File: src/rtl/count_day_if.sv
// rtl/count_day_if.sv - day counter bus: advance/load controls, month context, day outputs
interface count_day_if;
  logic       en_d;
  logic [1:0] month_ten;
  logic [3:0] month_unit;
  logic       leap;
  logic       ld;
  logic [1:0] ld_day_ten;
  logic [3:0] ld_day_unit;
  logic [1:0] day_ten;
  logic [3:0] day_unit;
  logic       pulse_d;

  modport master (
    output en_d, month_ten, month_unit, leap, ld, ld_day_ten, ld_day_unit,
    input  day_ten, day_unit, pulse_d
  );

  modport slave (
    input  en_d, month_ten, month_unit, leap, ld, ld_day_ten, ld_day_unit,
    output day_ten, day_unit, pulse_d
  );
endinterface

File: src/rtl/count_day.sv
// rtl/count_day.sv - BCD day-of-month counter with month-length wrap and month carry pulse
module count_day #(
  parameter logic [1:0] RST_DAY_TEN  = 2'd0,
  parameter logic [3:0] RST_DAY_UNIT = 4'd1,
  parameter bit         LEAP_EN      = 1'b1
) (
  input logic         clk,
  input logic         rst,
  count_day_if.slave  bus
);

  logic [1:0] day_ten_q, day_ten_nxt;
  logic [3:0] day_unit_q, day_unit_nxt;
  logic       pulse_q, pulse_nxt;

  logic [5:0] dim;
  logic [1:0] dim_ten;
  logic [3:0] dim_unit;
  logic [5:0] day_bin;
  logic [5:0] ld_bin;
  logic       ld_ok;

  // Month length; any month code outside 01..12 is treated as a 31-day month.
  always_comb begin
    dim      = 6'd31;
    dim_ten  = 2'd3;
    dim_unit = 4'd1;
    case ({bus.month_ten, bus.month_unit})
      6'h04, 6'h06, 6'h09, 6'h11: begin
        dim      = 6'd30;
        dim_ten  = 2'd3;
        dim_unit = 4'd0;
      end
      6'h02: begin
        dim_ten = 2'd2;
        if (LEAP_EN && bus.leap) begin
          dim      = 6'd29;
          dim_unit = 4'd9;
        end else begin
          dim      = 6'd28;
          dim_unit = 4'd8;
        end
      end
      default: begin
        dim      = 6'd31;
        dim_ten  = 2'd3;
        dim_unit = 4'd1;
      end
    endcase
  end

  always_comb begin
    day_bin = 6'(day_ten_q) * 6'd10 + 6'(day_unit_q);
    ld_bin  = 6'(bus.ld_day_ten) * 6'd10 + 6'(bus.ld_day_unit);
    ld_ok   = (ld_bin != 6'd0) && (bus.ld_day_unit <= 4'd9);
  end

  // Load wins over the tick; a tick arriving with a load is simply lost.
  always_comb begin
    day_ten_nxt  = day_ten_q;
    day_unit_nxt = day_unit_q;
    pulse_nxt    = 1'b0;
    if (bus.ld) begin
      if (ld_ok) begin
        if (ld_bin > dim) begin
          day_ten_nxt  = dim_ten;
          day_unit_nxt = dim_unit;
        end else begin
          day_ten_nxt  = bus.ld_day_ten;
          day_unit_nxt = bus.ld_day_unit;
        end
      end
    end else if (bus.en_d) begin
      // >= rather than == so a day stranded past a shorter month still wraps.
      if (day_bin >= dim) begin
        day_ten_nxt  = 2'd0;
        day_unit_nxt = 4'd1;
        pulse_nxt    = 1'b1;
      end else if (day_unit_q == 4'd9) begin
        day_ten_nxt  = day_ten_q + 2'd1;
        day_unit_nxt = 4'd0;
      end else begin
        day_unit_nxt = day_unit_q + 4'd1;
      end
    end
  end

  always_ff @(posedge clk or posedge rst) begin
    if (rst) begin
      day_ten_q  <= RST_DAY_TEN;
      day_unit_q <= RST_DAY_UNIT;
      pulse_q    <= 1'b0;
    end else begin
      day_ten_q  <= day_ten_nxt;
      day_unit_q <= day_unit_nxt;
      pulse_q    <= pulse_nxt;
    end
  end

  assign bus.day_ten  = day_ten_q;
  assign bus.day_unit = day_unit_q;
  assign bus.pulse_d  = pulse_q;

endmodule

File: src/flat_wrapper.sv
// flat-port wrapper written by rule: the top's interface ports become plain ports
module count_day_flat 
#(
  parameter logic [1:0] RST_DAY_TEN  = 2'd0,
  parameter logic [3:0] RST_DAY_UNIT = 4'd1,
  parameter bit         LEAP_EN      = 1'b1
)
  (clk, rst, bus_en_d, bus_month_ten, bus_month_unit, bus_leap, bus_ld, bus_ld_day_ten, bus_ld_day_unit, bus_day_ten, bus_day_unit, bus_pulse_d);
  count_day_if bus_i ();
  input logic clk;
  input logic rst;
  input wire logic [$bits(bus_i.en_d)-1:0] bus_en_d;
  input wire logic [$bits(bus_i.month_ten)-1:0] bus_month_ten;
  input wire logic [$bits(bus_i.month_unit)-1:0] bus_month_unit;
  input wire logic [$bits(bus_i.leap)-1:0] bus_leap;
  input wire logic [$bits(bus_i.ld)-1:0] bus_ld;
  input wire logic [$bits(bus_i.ld_day_ten)-1:0] bus_ld_day_ten;
  input wire logic [$bits(bus_i.ld_day_unit)-1:0] bus_ld_day_unit;
  output wire logic [$bits(bus_i.day_ten)-1:0] bus_day_ten;
  output wire logic [$bits(bus_i.day_unit)-1:0] bus_day_unit;
  output wire logic [$bits(bus_i.pulse_d)-1:0] bus_pulse_d;
  assign bus_i.en_d = bus_en_d;
  assign bus_i.month_ten = bus_month_ten;
  assign bus_i.month_unit = bus_month_unit;
  assign bus_i.leap = bus_leap;
  assign bus_i.ld = bus_ld;
  assign bus_i.ld_day_ten = bus_ld_day_ten;
  assign bus_i.ld_day_unit = bus_ld_day_unit;
  assign bus_day_ten = bus_i.day_ten;
  assign bus_day_unit = bus_i.day_unit;
  assign bus_pulse_d = bus_i.pulse_d;
  count_day #(.RST_DAY_TEN(RST_DAY_TEN), .RST_DAY_UNIT(RST_DAY_UNIT), .LEAP_EN(LEAP_EN)) u_core (.clk(clk), .rst(rst), .bus(bus_i));
endmodule
File: config.mk
export PLATFORM = ihp-sg13g2
export DESIGN_NAME = count_day_flat
export DESIGN_NICKNAME = d
export VERILOG_FILES = /design/src/rtl/count_day_if.sv /design/src/rtl/count_day.sv /design/src/flat_wrapper.sv
export SDC_FILE = /design/constraint.sdc
export NUM_CORES = 1
export LEC_CHECK = 0
export BUFFER_PORTS_ARGS = -buffer_cell sg13g2_buf_2
export CORE_AREA = 25 25 88 91
export CTS_CLUSTER_SIZE = 7
export DETAILED_ROUTE_END_ITERATION = 12
export DIE_AREA = 0 0 113 116
export GPL_TIMING_DRIVEN = 0
export PLACE_DENSITY = 0.65
export SYNTH_ARGS = -nofsm -noshare
export SYNTH_HDL_FRONTEND = slang
export SYNTH_SLANG_ARGS = --single-unit
export TNS_END_PERCENT = 1
File: constraint.sdc
create_clock -name clk -period 1.6 [get_ports clk]
set_input_delay 0.08 -clock clk [delete_from_list [all_inputs] [get_ports clk]]
set_output_delay 0.08 -clock clk [all_outputs]
set_load 0.02 [all_outputs]
=== Word-level counts from Yosys, hierarchy flattened ===
Cells that the tools add are included.
W data, S select, Z words.

* Register bits: 7
* Bits of input ports: 17

* $add $sub $neg: 4
* Multiply operators: 2
* Magnitude comparators: 3
* Eq/ne operators: 7
* Mux-type cells: 20
* Reductions and logical operators: 7

{| class="wikitable"
|+ Operator list
! operator !! count
|-
| $mux W4 || 6
|-
| $add A6 B4 Y6 || 2
|-
| $eq A6 B3 Y1 const B || 2
|-
| $mux W2 || 6
|-
| $pmux W6 S2 || 1
|-
| $mul A2 B3 Y5 const B || 2
|-
| $pmux W4 S2 || 1
|-
| $eq A6 B2 Y1 const B || 1
|-
| $eq A6 B4 Y1 const B || 1
|-
| $eq A6 B5 Y1 const B || 1
|-
| $ge A6 B6 Y1 || 1
|-
| $gt A6 B6 Y1 || 1
|-
| $mux W1 || 6
|-
| $reduce_bool A6 Y1 || 1
|-
| $add A4 B1 Y4 const B || 1
|-
| $eq A4 B4 Y1 const B || 1
|-
| $le A4 B4 Y1 const B || 1
|-
| $reduce_or A4 Y1 || 1
|-
| $reduce_and A3 Y1 || 1
|-
| $reduce_bool A3 Y1 || 1
|-
| $add A2 B1 Y2 const B || 1
|-
| $ne A2 B1 Y1 const B || 1
|-
| $reduce_and A2 Y1 || 1
|-
| $reduce_bool A2 Y1 || 1
|-
| $logic_and A1 B1 Y1 || 1
|}

=== Depth between registers and ports, before layout ===
Gate-level depths: netlist of run 1.

* Depth in word-level cells: 7
* Gate-level depth with buffers: 8
* Gate-level depth less buffers: 7

=== Least setup slack after synthesis of run 1 ===
No wires, ideal clock.

* Path type: reg2reg
* From: register u_core.day_unit_q[2] (netlist: u_core.bus.day_unit[2])
* To: register u_core.day_unit_q[3] (netlist: u_core.bus.day_unit[3])
* Library setup time: 0.117 ns
* Data arrival time: 1.103 ns
* Path slack: 0.380 ns
* Stages on the path, launching flop included: 8
* Path buffers: 0
* Cell sequence: dfrbpq_1 > nand2b_1 > nor3_1 > a221oi_1 > a21o_1 > and3_2 > a21o_1 > a21o_1

* Word-level cells in the longest chain between the ends: 5
* Elaborated cells on any way between the ends: 8

{| class="wikitable"
|+ Ends and longest elaborated chain
! what !! RTL line !! source
|-
| from (decl) || count_day.sv:13 || <nowiki>logic [3:0] day_unit_q, day_unit_nxt;</nowiki>
|-
| from (signal assigned) || count_day.sv:95 || <nowiki>day_unit_q <= day_unit_nxt;</nowiki>
|-
| $add A6 B4 Y6, or another cell as far along || count_day.sv:53 || <nowiki>day_bin = 6'(day_ten_q) * 6'd10 + 6'(day_unit_q);</nowiki>
|-
| $ge A6 B6 Y1 / $mux W4 (equally long branches) || count_day.sv:75, count_day.sv:79 ||
|-
| $mux W4 * || count_day.sv:75 || <nowiki>if (day_bin >= dim) begin</nowiki>
|-
| $mux W4 * || count_day.sv:73 || <nowiki>end else if (bus.en_d) begin</nowiki>
|-
| $mux W4 * || count_day.sv:63 || <nowiki>if (bus.ld) begin</nowiki>
|}

Every way passes the cells marked *; elsewhere a longest branch is shown, timed or not. The select of a mux whose other input is x is not followed.
A chain may end at the register's enable or synchronous reset.

=== Worst setup path after layout of run 1 ===
* From: register u_core.day_unit_q[1] (netlist: u_core.bus.day_unit[1])
* To: register u_core.day_unit_q[3] (netlist: u_core.bus.day_unit[3])

Same word-level chain as after synthesis.

==> results of run 1 <==
## logic make-up (layout without fill, tap and decap cells)
logic type,Yosys count,in the layout,synth area share (%)
AND/OR/NAND/NOR,50,50,36.7
XOR/XNOR,3,3,3.37
flip-flops,7,7,26.6
multiplexers,1,1,1.40
buffers and inverters,15,43,6.74
AO/OA/AOI/OAI,31,31,25.3
## final timing paths
check	depth (start not counted)	to	startpoint	slack, ps
setup / recovery	9	u_core.bus.day_unit[3]	u_core.bus.day_unit[1]	200
hold / removal	3	u_core.bus.day_unit[1]	bus_ld_day_unit[1]	140
setup reg to reg	9	u_core.bus.day_unit[3]	u_core.bus.day_unit[1]	200
hold reg to reg	2	u_core.bus.day_ten[1]	u_core.bus.day_ten[1]	380
max in group asynchronous	2	u_core.bus.day_ten[1]	rst	1300
min in group asynchronous	2	u_core.bus.day_ten[0]	rst	280
## per-layer routing
layer	up-vias	routed length, um	share of wire (%)
Metal5	-	0	0
Metal4	0	77	2.4
Metal3	23	1270	40
Metal2	365	1860	58
Metal1	438	-	-
## sequential cells by signal (all words and copies together), names as in the netlist
register / flops
u_core.bus.pulse_d: 1
u_core.bus.day_unit: 4
u_core.bus.day_ten: 2
## through the flow
| step | total power [mW] | worst slack [ps] | utilization [%] | cell area, um2 | cells |
|---|---|---|---|---|---|
| CTS | 0.870 | 201 | 38.4 | 1540 | 135 |
| finish | 0.866 | 199 | 38.4 | 1540 | 135 |
| detailed placement | 0.783 | 231 | 37.6 | 1510 | 131 |
| global route | 0.929 | 73.6 | 38.4 | 1540 | 135 |
| floorplan | 0.645 | 380 | - | 1290 | 107 |
| global placement | 0.771 | 310 | 37.2 | 1490 | 129 |
## area by class of cell
cell class	instances	area, um2
plain buffers	2	16.3
clock buffers	3	27.2
clock inverters	1	5.44
fillers	283	2470
inverters	13	70.8
multi-input cells	85	862
flip-flops and latches	7	343
repair buffers	24	214
## cell usage after synthesis (all sizes together), types with 2 or more instances
| master | number | area share (%) |
|---|---|---|
| nor3 | 3 | 2.1 |
| nor2b | 3 | 2.1 |
| nand2 | 12 | 6.7 |
| a22oi | 7 | 5.9 |
| a21oi | 8 | 6.0 |
| nand3b | 3 | 3.0 |
| a21o | 6 | 5.9 |
| inv | 13 | 5.5 |
| nand4 | 3 | 2.5 |
| o21ai | 9 | 6.3 |
| buf | 2 | 1.3 |
| or2 | 3 | 2.1 |
| and2 | 3 | 2.2 |
| nor2 | 6 | 3.4 |
| nor4 | 2 | 2.5 |
| xor2 | 2 | 2.2 |
| or3 | 2 | 2.2 |
| dfrbpq | 7 | 27 |
| nand2b | 2 | 1.4 |
| nand3 | 6 | 4.2 |
## power groups by stage
| stage | registers [mW] | clock network (mW) | logic, mW |
|---|---|---|---|
| floorplan | 0.418 | 0 | 0.227 |
| global placement | 0.396 | 0 | 0.375 |
| detailed placement | 0.396 | 0 | 0.386 |
| CTS | 0.392 | 0.0886 | 0.389 |
| global route | 0.402 | 0.0980 | 0.429 |
| finish | 0.394 | 0.0858 | 0.387 |
## worst reg2reg max path, stage delays in order, from the launching register on
cell and delay (ps):
dfrbpq_1 190, buf_2 80, buf_1 160, nor3_1 100, nor2b_1 80, a221oi_1 120
a21o_1 130, and3_2 180, a21o_1 150, a21o_1 110
==> results.md, run 1 <==
* Seq pwr share at 45.5%
* Post-DP HPWL at 2.68 mm
* Critical Path AT at 1450 ps
* Required time worst endpoint at 1640 ps
* GP Congestion at 0.485
* Fmax at 0.714 GHz
* 1st-iter DRT viols at 54
* Average vias per placed instance at 6.12
* Peak VDD IR at 1.32 mV
* PostCTS Resize Cnt at 0
* TAP cells at 0
* Clock share of power at 9.9%
* Critical path endpoint category: flop
* Root buffer cell: buf_2
* Commonest cells after routing, fill and taps aside: buf_2 (26), inv_1 (14), nand2_1 (12)
* DRT Pass-1 Iters at 4
* Routed Antenna Nets at 0
* CORE AREA at 4010 um2
* Worst hold path class: in -> reg
* Mean area per synthesized cell at 12.1 um2
* Die area at 13100 um2
* Combinational power share at 44.6%
* Initial Utilization at 32.2%
* Routed WL at 3.21 mm
* GR Layer Usage Metal3 at 4.79%
* Initial antenna violation count at 0
* Setup crit start kind: flop
* CP Cell Sequence: buf_2 -> buf_1 -> nor3_1 -> nor2b_1 -> a221oi_1 -> a21o_1 -> and3_2 -> a21o_1 -> a21o_1
* Via count at 826
* Worst path bufs/invs at 2
* Worst Hold Margin at 141 ps
* Ant diodes at 0
* First-pass GRT wire length at 5.00 mm
* Net switching power of the design at 0.322 mW
* H-tree lvl count at 1
* IO Pins at 24
* Hold Fails Final Rpt at 0
* Largest net degree at the start of global routing at 9
* Power density over cell area at 563 nW/um2
* Tcrit/Tclk final at 87.6%
* Clock Latency Late Sink at 160 ps
* Number of global-route vias before repair at 828
* GRT Total Usage at 3.41%
* Count of cell types in the netlist at 29
* Setup violations, final at 0
* Final setup TNS at 0 ps
* Gr ovfl total at 0
* Fin crit period at 1400 ps
* Max incr delay on CP at 190 ps
* Ys flop type: dfrbpq_1
* Layout cell share with drive strength beyond 1 at 23.7%
* Crit Path Class: reg -> reg
* Worst-path clk slew at 50 ps
* Mapped Area at 1290 um2
* Mapped Cells at 107
* Int Power at 0.544 mW
* Most Used Layer, Global Route: Metal2
* Worst path top cell family by delay: compound AO/OA/AOI/OAI gates
* Final setup skew at 2.67 ps
* Syn-to-layout area delta at 19.1%
* Total CTS buffers at 3
* Metal2 usage at 9.21%
* Outcome: complete, no violations
* Chip width at 113 um
* Max-fanout violation count at 0
* Switching share of power at 37.1%
* Slew headroom at 91.8%
* Clock Tree Buf Depth at 2
* Seq cells post-synth at 7
* CP max stage cell: dfrbpq_1
* Sequential area share after synthesis at 26.6%
* RSZ-0062 raised after global routing: false
* CTS Sinks at 7
* Synthesized net count at 124
* Lkg Pwr at 156 nW
* Post-CTS setup buffer count at 0
* Yosys warnings at 1
* Max Cap Violations at 0
* DRC violations left at 0
* Crit-path max FO at 8
* Commonest non-fill, non-tap cell in the layout: buf_2
* Final net count at 153
* DIE HEIGHT at 116 um
* Post-CTS Hold Buffers at 0
* CTS tree: done
* Worst Max-Slew Pin Slew at 206 ps
* I/O Buffers at 22
* Most used cell, CP: a21o_1
* Slew Viols, Final at 0
* Row count at 17
* Metal4 Usage GRT at 0.0703%
* Avg WL per Cell at 23.8 um
Note: power is estimated with default switching activity, not from simulation.
==> run 2, diff against run 1 <==
CELL_PAD_IN_SITES_DETAIL_PLACEMENT = 1   (was unset)
CELL_PAD_IN_SITES_GLOBAL_PLACEMENT = 1   (was unset)
PLACE_DENSITY = 0.81   (was 0.65)
==> results.md, run 2 (synthesis results as in run 1) <==
* GRT Total Usage at 3.81%
* Gr ovfl total at 0
* Initial Utilization at 32.2%
* Switching share of power at 36.8%
* Net switching power of the design at 0.319 mW
* Required time worst endpoint at 1640 ps
* Seq pwr share at 45.1%
* Setup slack after layout at 179 ps
* H-tree lvl count at 1
* Worst Max-Slew Pin Slew at 230 ps
* Crit Path Class: reg -> reg
* Routed WL at 3.49 mm
* Final setup TNS at 0 ps
* Critical path endpoint category: flop
* First-pass GRT wire length at 5.56 mm
* Critical Path AT at 1460 ps
* Max-fanout violation count at 0
* CP max stage cell: a221oi_1
* Routed Antenna Nets at 0
* Fillers at 324
* CTS Sinks at 7
* DRT Pass-1 Iters at 4
* Avg WL per Cell at 25.8 um
* Peak VDD IR at 4.34 mV
* Overall power at 0.866 mW
* I/O Buffers at 22
* Die area at 13100 um2
* Worst-path clk slew at 50 ps
* CTS tree: done
* Via count at 827
* Post-DP Area at 1510 um2
* RSZ-0062 raised after global routing: false
* DRC violations left at 0
* Root buffer cell: buf_2
* Chip width at 113 um
* Post-CTS setup buffer count at 0
* Row count at 17
* CP Cell Sequence: buf_2 -> buf_2 -> a21o_1 -> a221oi_1 -> a21o_1 -> and3_2 -> a21o_1 -> a21o_1
* Final setup skew at 0.508 ps
* Number of global-route vias before repair at 850
* Crit-path max FO at 8
* Worst path bufs/invs at 2
* Syn-to-layout area delta at 19.2%
* Fin crit period at 1420 ps
* Outcome: complete, no violations
* Worst path top cell family by delay: compound AO/OA/AOI/OAI gates
* Ant diodes at 0
* Worst slack at placement at 187 ps
* Slew Viols, Final at 0
* Post-CTS Hold Buffers at 0
* Worst hold path class: in -> reg
* Layout cell share with drive strength beyond 1 at 24.4%
* Max incr delay on CP at 220 ps
* DIE HEIGHT at 116 um
* Hold Fails Final Rpt at 0
* Clock Tree Buf Depth at 2
* IO Pins at 24
* Combinational power share at 45.8%
* Max Cap Violations at 0
* Average vias per placed instance at 6.13
* Slew headroom at 90.8%
* Final net count at 153
* Fmax at 0.704 GHz
* Largest net degree at the start of global routing at 9
* GP Congestion at 0.483
* Tcrit/Tclk final at 88.8%
* CORE AREA at 4010 um2
* Max reg flops at 4
* Post-DP HPWL at 2.93 mm
* Setup crit start kind: flop
* Fin area at 1540 um2
* Setup violations, final at 0
* Int Power at 0.547 mW
* Clock Latency Late Sink at 150 ps
* Lkg Pwr at 144 nW
* Initial antenna violation count at 0
* Commonest non-fill, non-tap cell in the layout: buf_2
* Clock share of power at 9.1%
* 1st-iter DRT viols at 44
* Commonest cells after routing, fill and taps aside: buf_2 (27), inv_1 (14), nand2_1 (12)
* Total CTS buffers at 3
* Most used cell, CP: a21o_1
* TAP cells at 0
* Power density over cell area at 562 nW/um2
==> run 2: cell types whose count changed in the layout (fill, tap and decap cells not counted) <==
| cell | delta |
|---|---|
| buf_2 | +1 |
| buf_1 | -1 |
==> run 2: cell type report <==
cell class	instances	area, um2	share of cell area [%]
timing repair buffer	24	216	14.0
buffer	2	16.3	1.06
clock inverter	1	5.44	0.353
clock buffer	3	27.2	1.77
multi-input combinational	85	862	55.9
sequential	7	343	22.3
inverter	13	70.8	4.59
==> run 2: through the flow <==
stage          util, %  instances  hold WS [ps]
2_1_floorplan        -        107           179
3_3_place_gp      37.2        129           301
3_5_place_dp      37.6        131           305
4_1_cts           38.4        135           143
5_1_grt           38.4        135           146
6_report          38.4        135           148
==> run 2: metal layers <==
layer | global-route usage (%) | wire (um) | up-vias
Metal1 | - | - | 440
Metal2 | 11.4 | 2320 | 375
Metal3 | 4.54 | 1130 | 12
Metal4 | 0 | 48 | 0
Metal5 | 0 | 0 | -
==> run 2: power by group through the flow <==
stage,clock [mW],combinational [mW],sequential (mW)
after floorplan,0,0.227,0.418
after global placement,0,0.375,0.391
after detailed placement,0,0.394,0.394
after CTS,0.0807,0.397,0.391
after global routing,0.0906,0.441,0.400
final,0.0787,0.397,0.391
==> run 2: worst register-to-register path, delay by kind of cell (launching register included) <==
kind                   cells  stage delay (ps)
AO/OA/AOI/OAI              5              750
buffers and inverters      2              190
AND/OR/NAND/NOR            1              190
flip-flops                 1              180
==> run 2: worst paths after layout <==
check                                       start                endpoint  slack, ps  depth (start not counted)
setup / recovery           u_core.bus.day_unit[1]  u_core.bus.day_unit[3]        180                          8
hold / removal                 bus_ld_day_unit[1]  u_core.bus.day_unit[1]        150                          3
setup reg to reg           u_core.bus.day_unit[1]  u_core.bus.day_unit[3]        180                          8
hold reg to reg            u_core.bus.day_unit[0]  u_core.bus.day_unit[0]        380                          2
max in group asynchronous                     rst  u_core.bus.day_unit[0]       1270                          2
min in group asynchronous                     rst  u_core.bus.day_unit[2]        310                          2
==> run 2: timing repair <==
action	4_1_cts	5_1_grt
setup endpoints to repair	0	1
resized for setup	0	1
hold endpoints to repair	0	0
==> run 3, diff against run 2 <==
CELL_PAD_IN_SITES_DETAIL_PLACEMENT = unset   (was 1)
CELL_PAD_IN_SITES_GLOBAL_PLACEMENT = unset   (was 1)
CORE_AREA = 20 20 83 86   (was 25 25 88 91)
DIE_AREA = 0 0 103 106   (was 0 0 113 116)
PLACE_DENSITY = 0.65   (was 0.81)
==> results.md, run 3 (synthesis results as in run 1) <==
* Layout cell share with drive strength beyond 1 at 23.7%
* Power density over cell area at 553 nW/um2
* GRT Total Usage at 3.90%
* Commonest cells after routing, fill and taps aside: buf_2 (26), inv_1 (14), nand2_1 (12)
* Syn-to-layout area delta at 19.1%
* Commonest non-fill, non-tap cell in the layout: buf_2
* CTS tree: done
* Max Cap Violations at 0
* Net switching power of the design at 0.305 mW
* Fmax at 0.728 GHz
* Slew Viols, Final at 0
* R2r startpoint: u_core.bus.day_unit[1]
* Final setup skew at 2.32 ps
* TAP cells at 0
* R2R cell count at 9
* Required time worst endpoint at 1640 ps
* Final setup TNS at 0 ps
* Via count at 798
* Post-CTS setup buffer count at 0
* Outcome: complete, no violations
* Tcrit/Tclk final at 85.8%
* Total CTS buffers at 3
* H-tree lvl count at 1
* Slew headroom at 91.9%
* Worst hold path endpoint: u_core.bus.day_unit[2]
* Peak VDD IR at 3.18 mV
* RSZ-0062 raised after global routing: false
* Hold_sp: bus_ld_day_unit[2]
* Die area at 10900 um2
* Worst hold path class: in -> reg
* Fin crit period at 1370 ps
* Util after Layout at 40.8%
* Final net count at 153
* Worst-path clk slew at 40 ps
* Clock Latency Late Sink at 150 ps
* Chip width at 103 um
* Setup violations, final at 0
* Routed Antenna Nets at 0
* Fillers at 252
* Int Power at 0.545 mW
* Row count at 16
* Switching share of power at 35.9%
* Reg2Reg Setup Slack at 230 ps
* Root buffer cell: buf_2
* Fin area at 1540 um2
* Post-DP HPWL at 2.49 mm
* Lkg Pwr at 144 nW
* Gr ovfl total at 0
* Average vias per placed instance at 5.91
* Initial Utilization at 34.2%
* Multi-input gate area at 862 um2
* Largest net degree at the start of global routing at 9
* Seq pwr share at 46.3%
* 1st-iter DRT viols at 72
* GP Congestion at 0.472
* Clock share of power at 9.1%
* Combinational power share at 44.6%
* Overall power at 0.850 mW
* Initial antenna violation count at 0
* Clock Tree Buf Depth at 2
* DRT Pass-1 Iters at 4
* Routed WL at 2.90 mm
* Crit Path Class: reg -> reg
* DIE HEIGHT at 106 um
* Setup crit start kind: flop
* Post-CTS Hold Buffers at 0
* CORE AREA at 3770 um2
* I/O Buffers at 22
* Worst hold path depth at 3
* Ant diodes at 0
* Hold Fails Final Rpt at 0
* Critical Path AT at 1410 ps
* Post-DP Area at 1510 um2
* Crit-path max FO at 8
* CTS Sinks at 7
* Worst Max-Slew Pin Slew at 203 ps
* Max-fanout violation count at 0
* DRC violations left at 0
* Avg WL per Cell at 21.4 um
* First-pass GRT wire length at 4.72 mm
* Worst R2R End: u_core.bus.day_unit[3]
* IO Pins at 24
* Reg area at 343 um2
* PostCTS Resize Cnt at 0
* Max reg flops at 4
* Number of global-route vias before repair at 761
* Critical path endpoint category: flop
-- run 3: cell count changes in the layout (fill, tap and decap cells not counted) --
cell   before  now
buf_1       2    3
buf_2      27   26
-- run 3: metal layers --
| metal | part of all wire, % | vias to the layer above | routed length, um | GRT usage (%) |
|---|---|---|---|---|
| Metal1 | - | 438 | - | - |
| Metal5 | 0 | - | 0 | 0 |
| Metal4 | 2.8 | 0 | 82 | 0 |
| Metal2 | 62 | 339 | 1780 | 11.8 |
| Metal3 | 36 | 21 | 1030 | 4.87 |
-- run 3: power by group through the flow --
| stage | Clock [mW] | Sequential, mW | Combinational (mW) |
|---|---|---|---|
| detailed placement | 0 | 0.397 | 0.381 |
| floorplan | 0 | 0.418 | 0.227 |
| global route | 0.0848 | 0.404 | 0.421 |
| global placement | 0 | 0.396 | 0.371 |
| finish | 0.0773 | 0.394 | 0.379 |
| CTS | 0.0793 | 0.395 | 0.383 |
-- run 3: area by class of cell --
class,instances,area share [%]
Multi-Input combinational cell,85,56.0
Sequential cell,7,22.3
Timing Repair Buffer,24,13.9
Inverter,13,4.60
Clock buffer,3,1.77
Buffer,2,1.06
Clock inverter,1,0.354
-- run 3: worst max path at each step --
stage / start / to / slack, ps / cells past startpoint
CTS: u_core.bus.day_unit[1] / u_core.bus.day_unit[3] / 230 / 9
finish: u_core.bus.day_unit[1] / u_core.bus.day_unit[3] / 230 / 9
global route: u_core.bus.day_unit[1] / u_core.bus.day_unit[3] / 110 / 9
detailed placement: u_core.bus.day_unit[1] / u_core.bus.day_unit[3] / 250 / 9
floorplan: u_core.bus.day_unit[2] / u_core.bus.day_unit[3] / 380 / 7
global placement: u_core.bus.day_unit[2] / u_core.bus.day_unit[3] / 320 / 7
-- run 3: worst max-delay path, stage by stage (launching register included) --
cell and delay (ps):
dfrbpq_1 190, buf_2 80, buf_1 150, nor3_1 90, nor2b_1 80, a221oi_1 120
a21o_1 130, and3_2 180, a21o_1 140, a21o_1 110
-- run 3: per-stage QoR --
stage               worst slack (ps)  std cells  hold WS [ps]
floorplan                        380        107           179
global placement                 315        129           304
detailed placement               250        131           303
CTS                              232        135           140
global route                     106        135           147
finish                           227        135           141
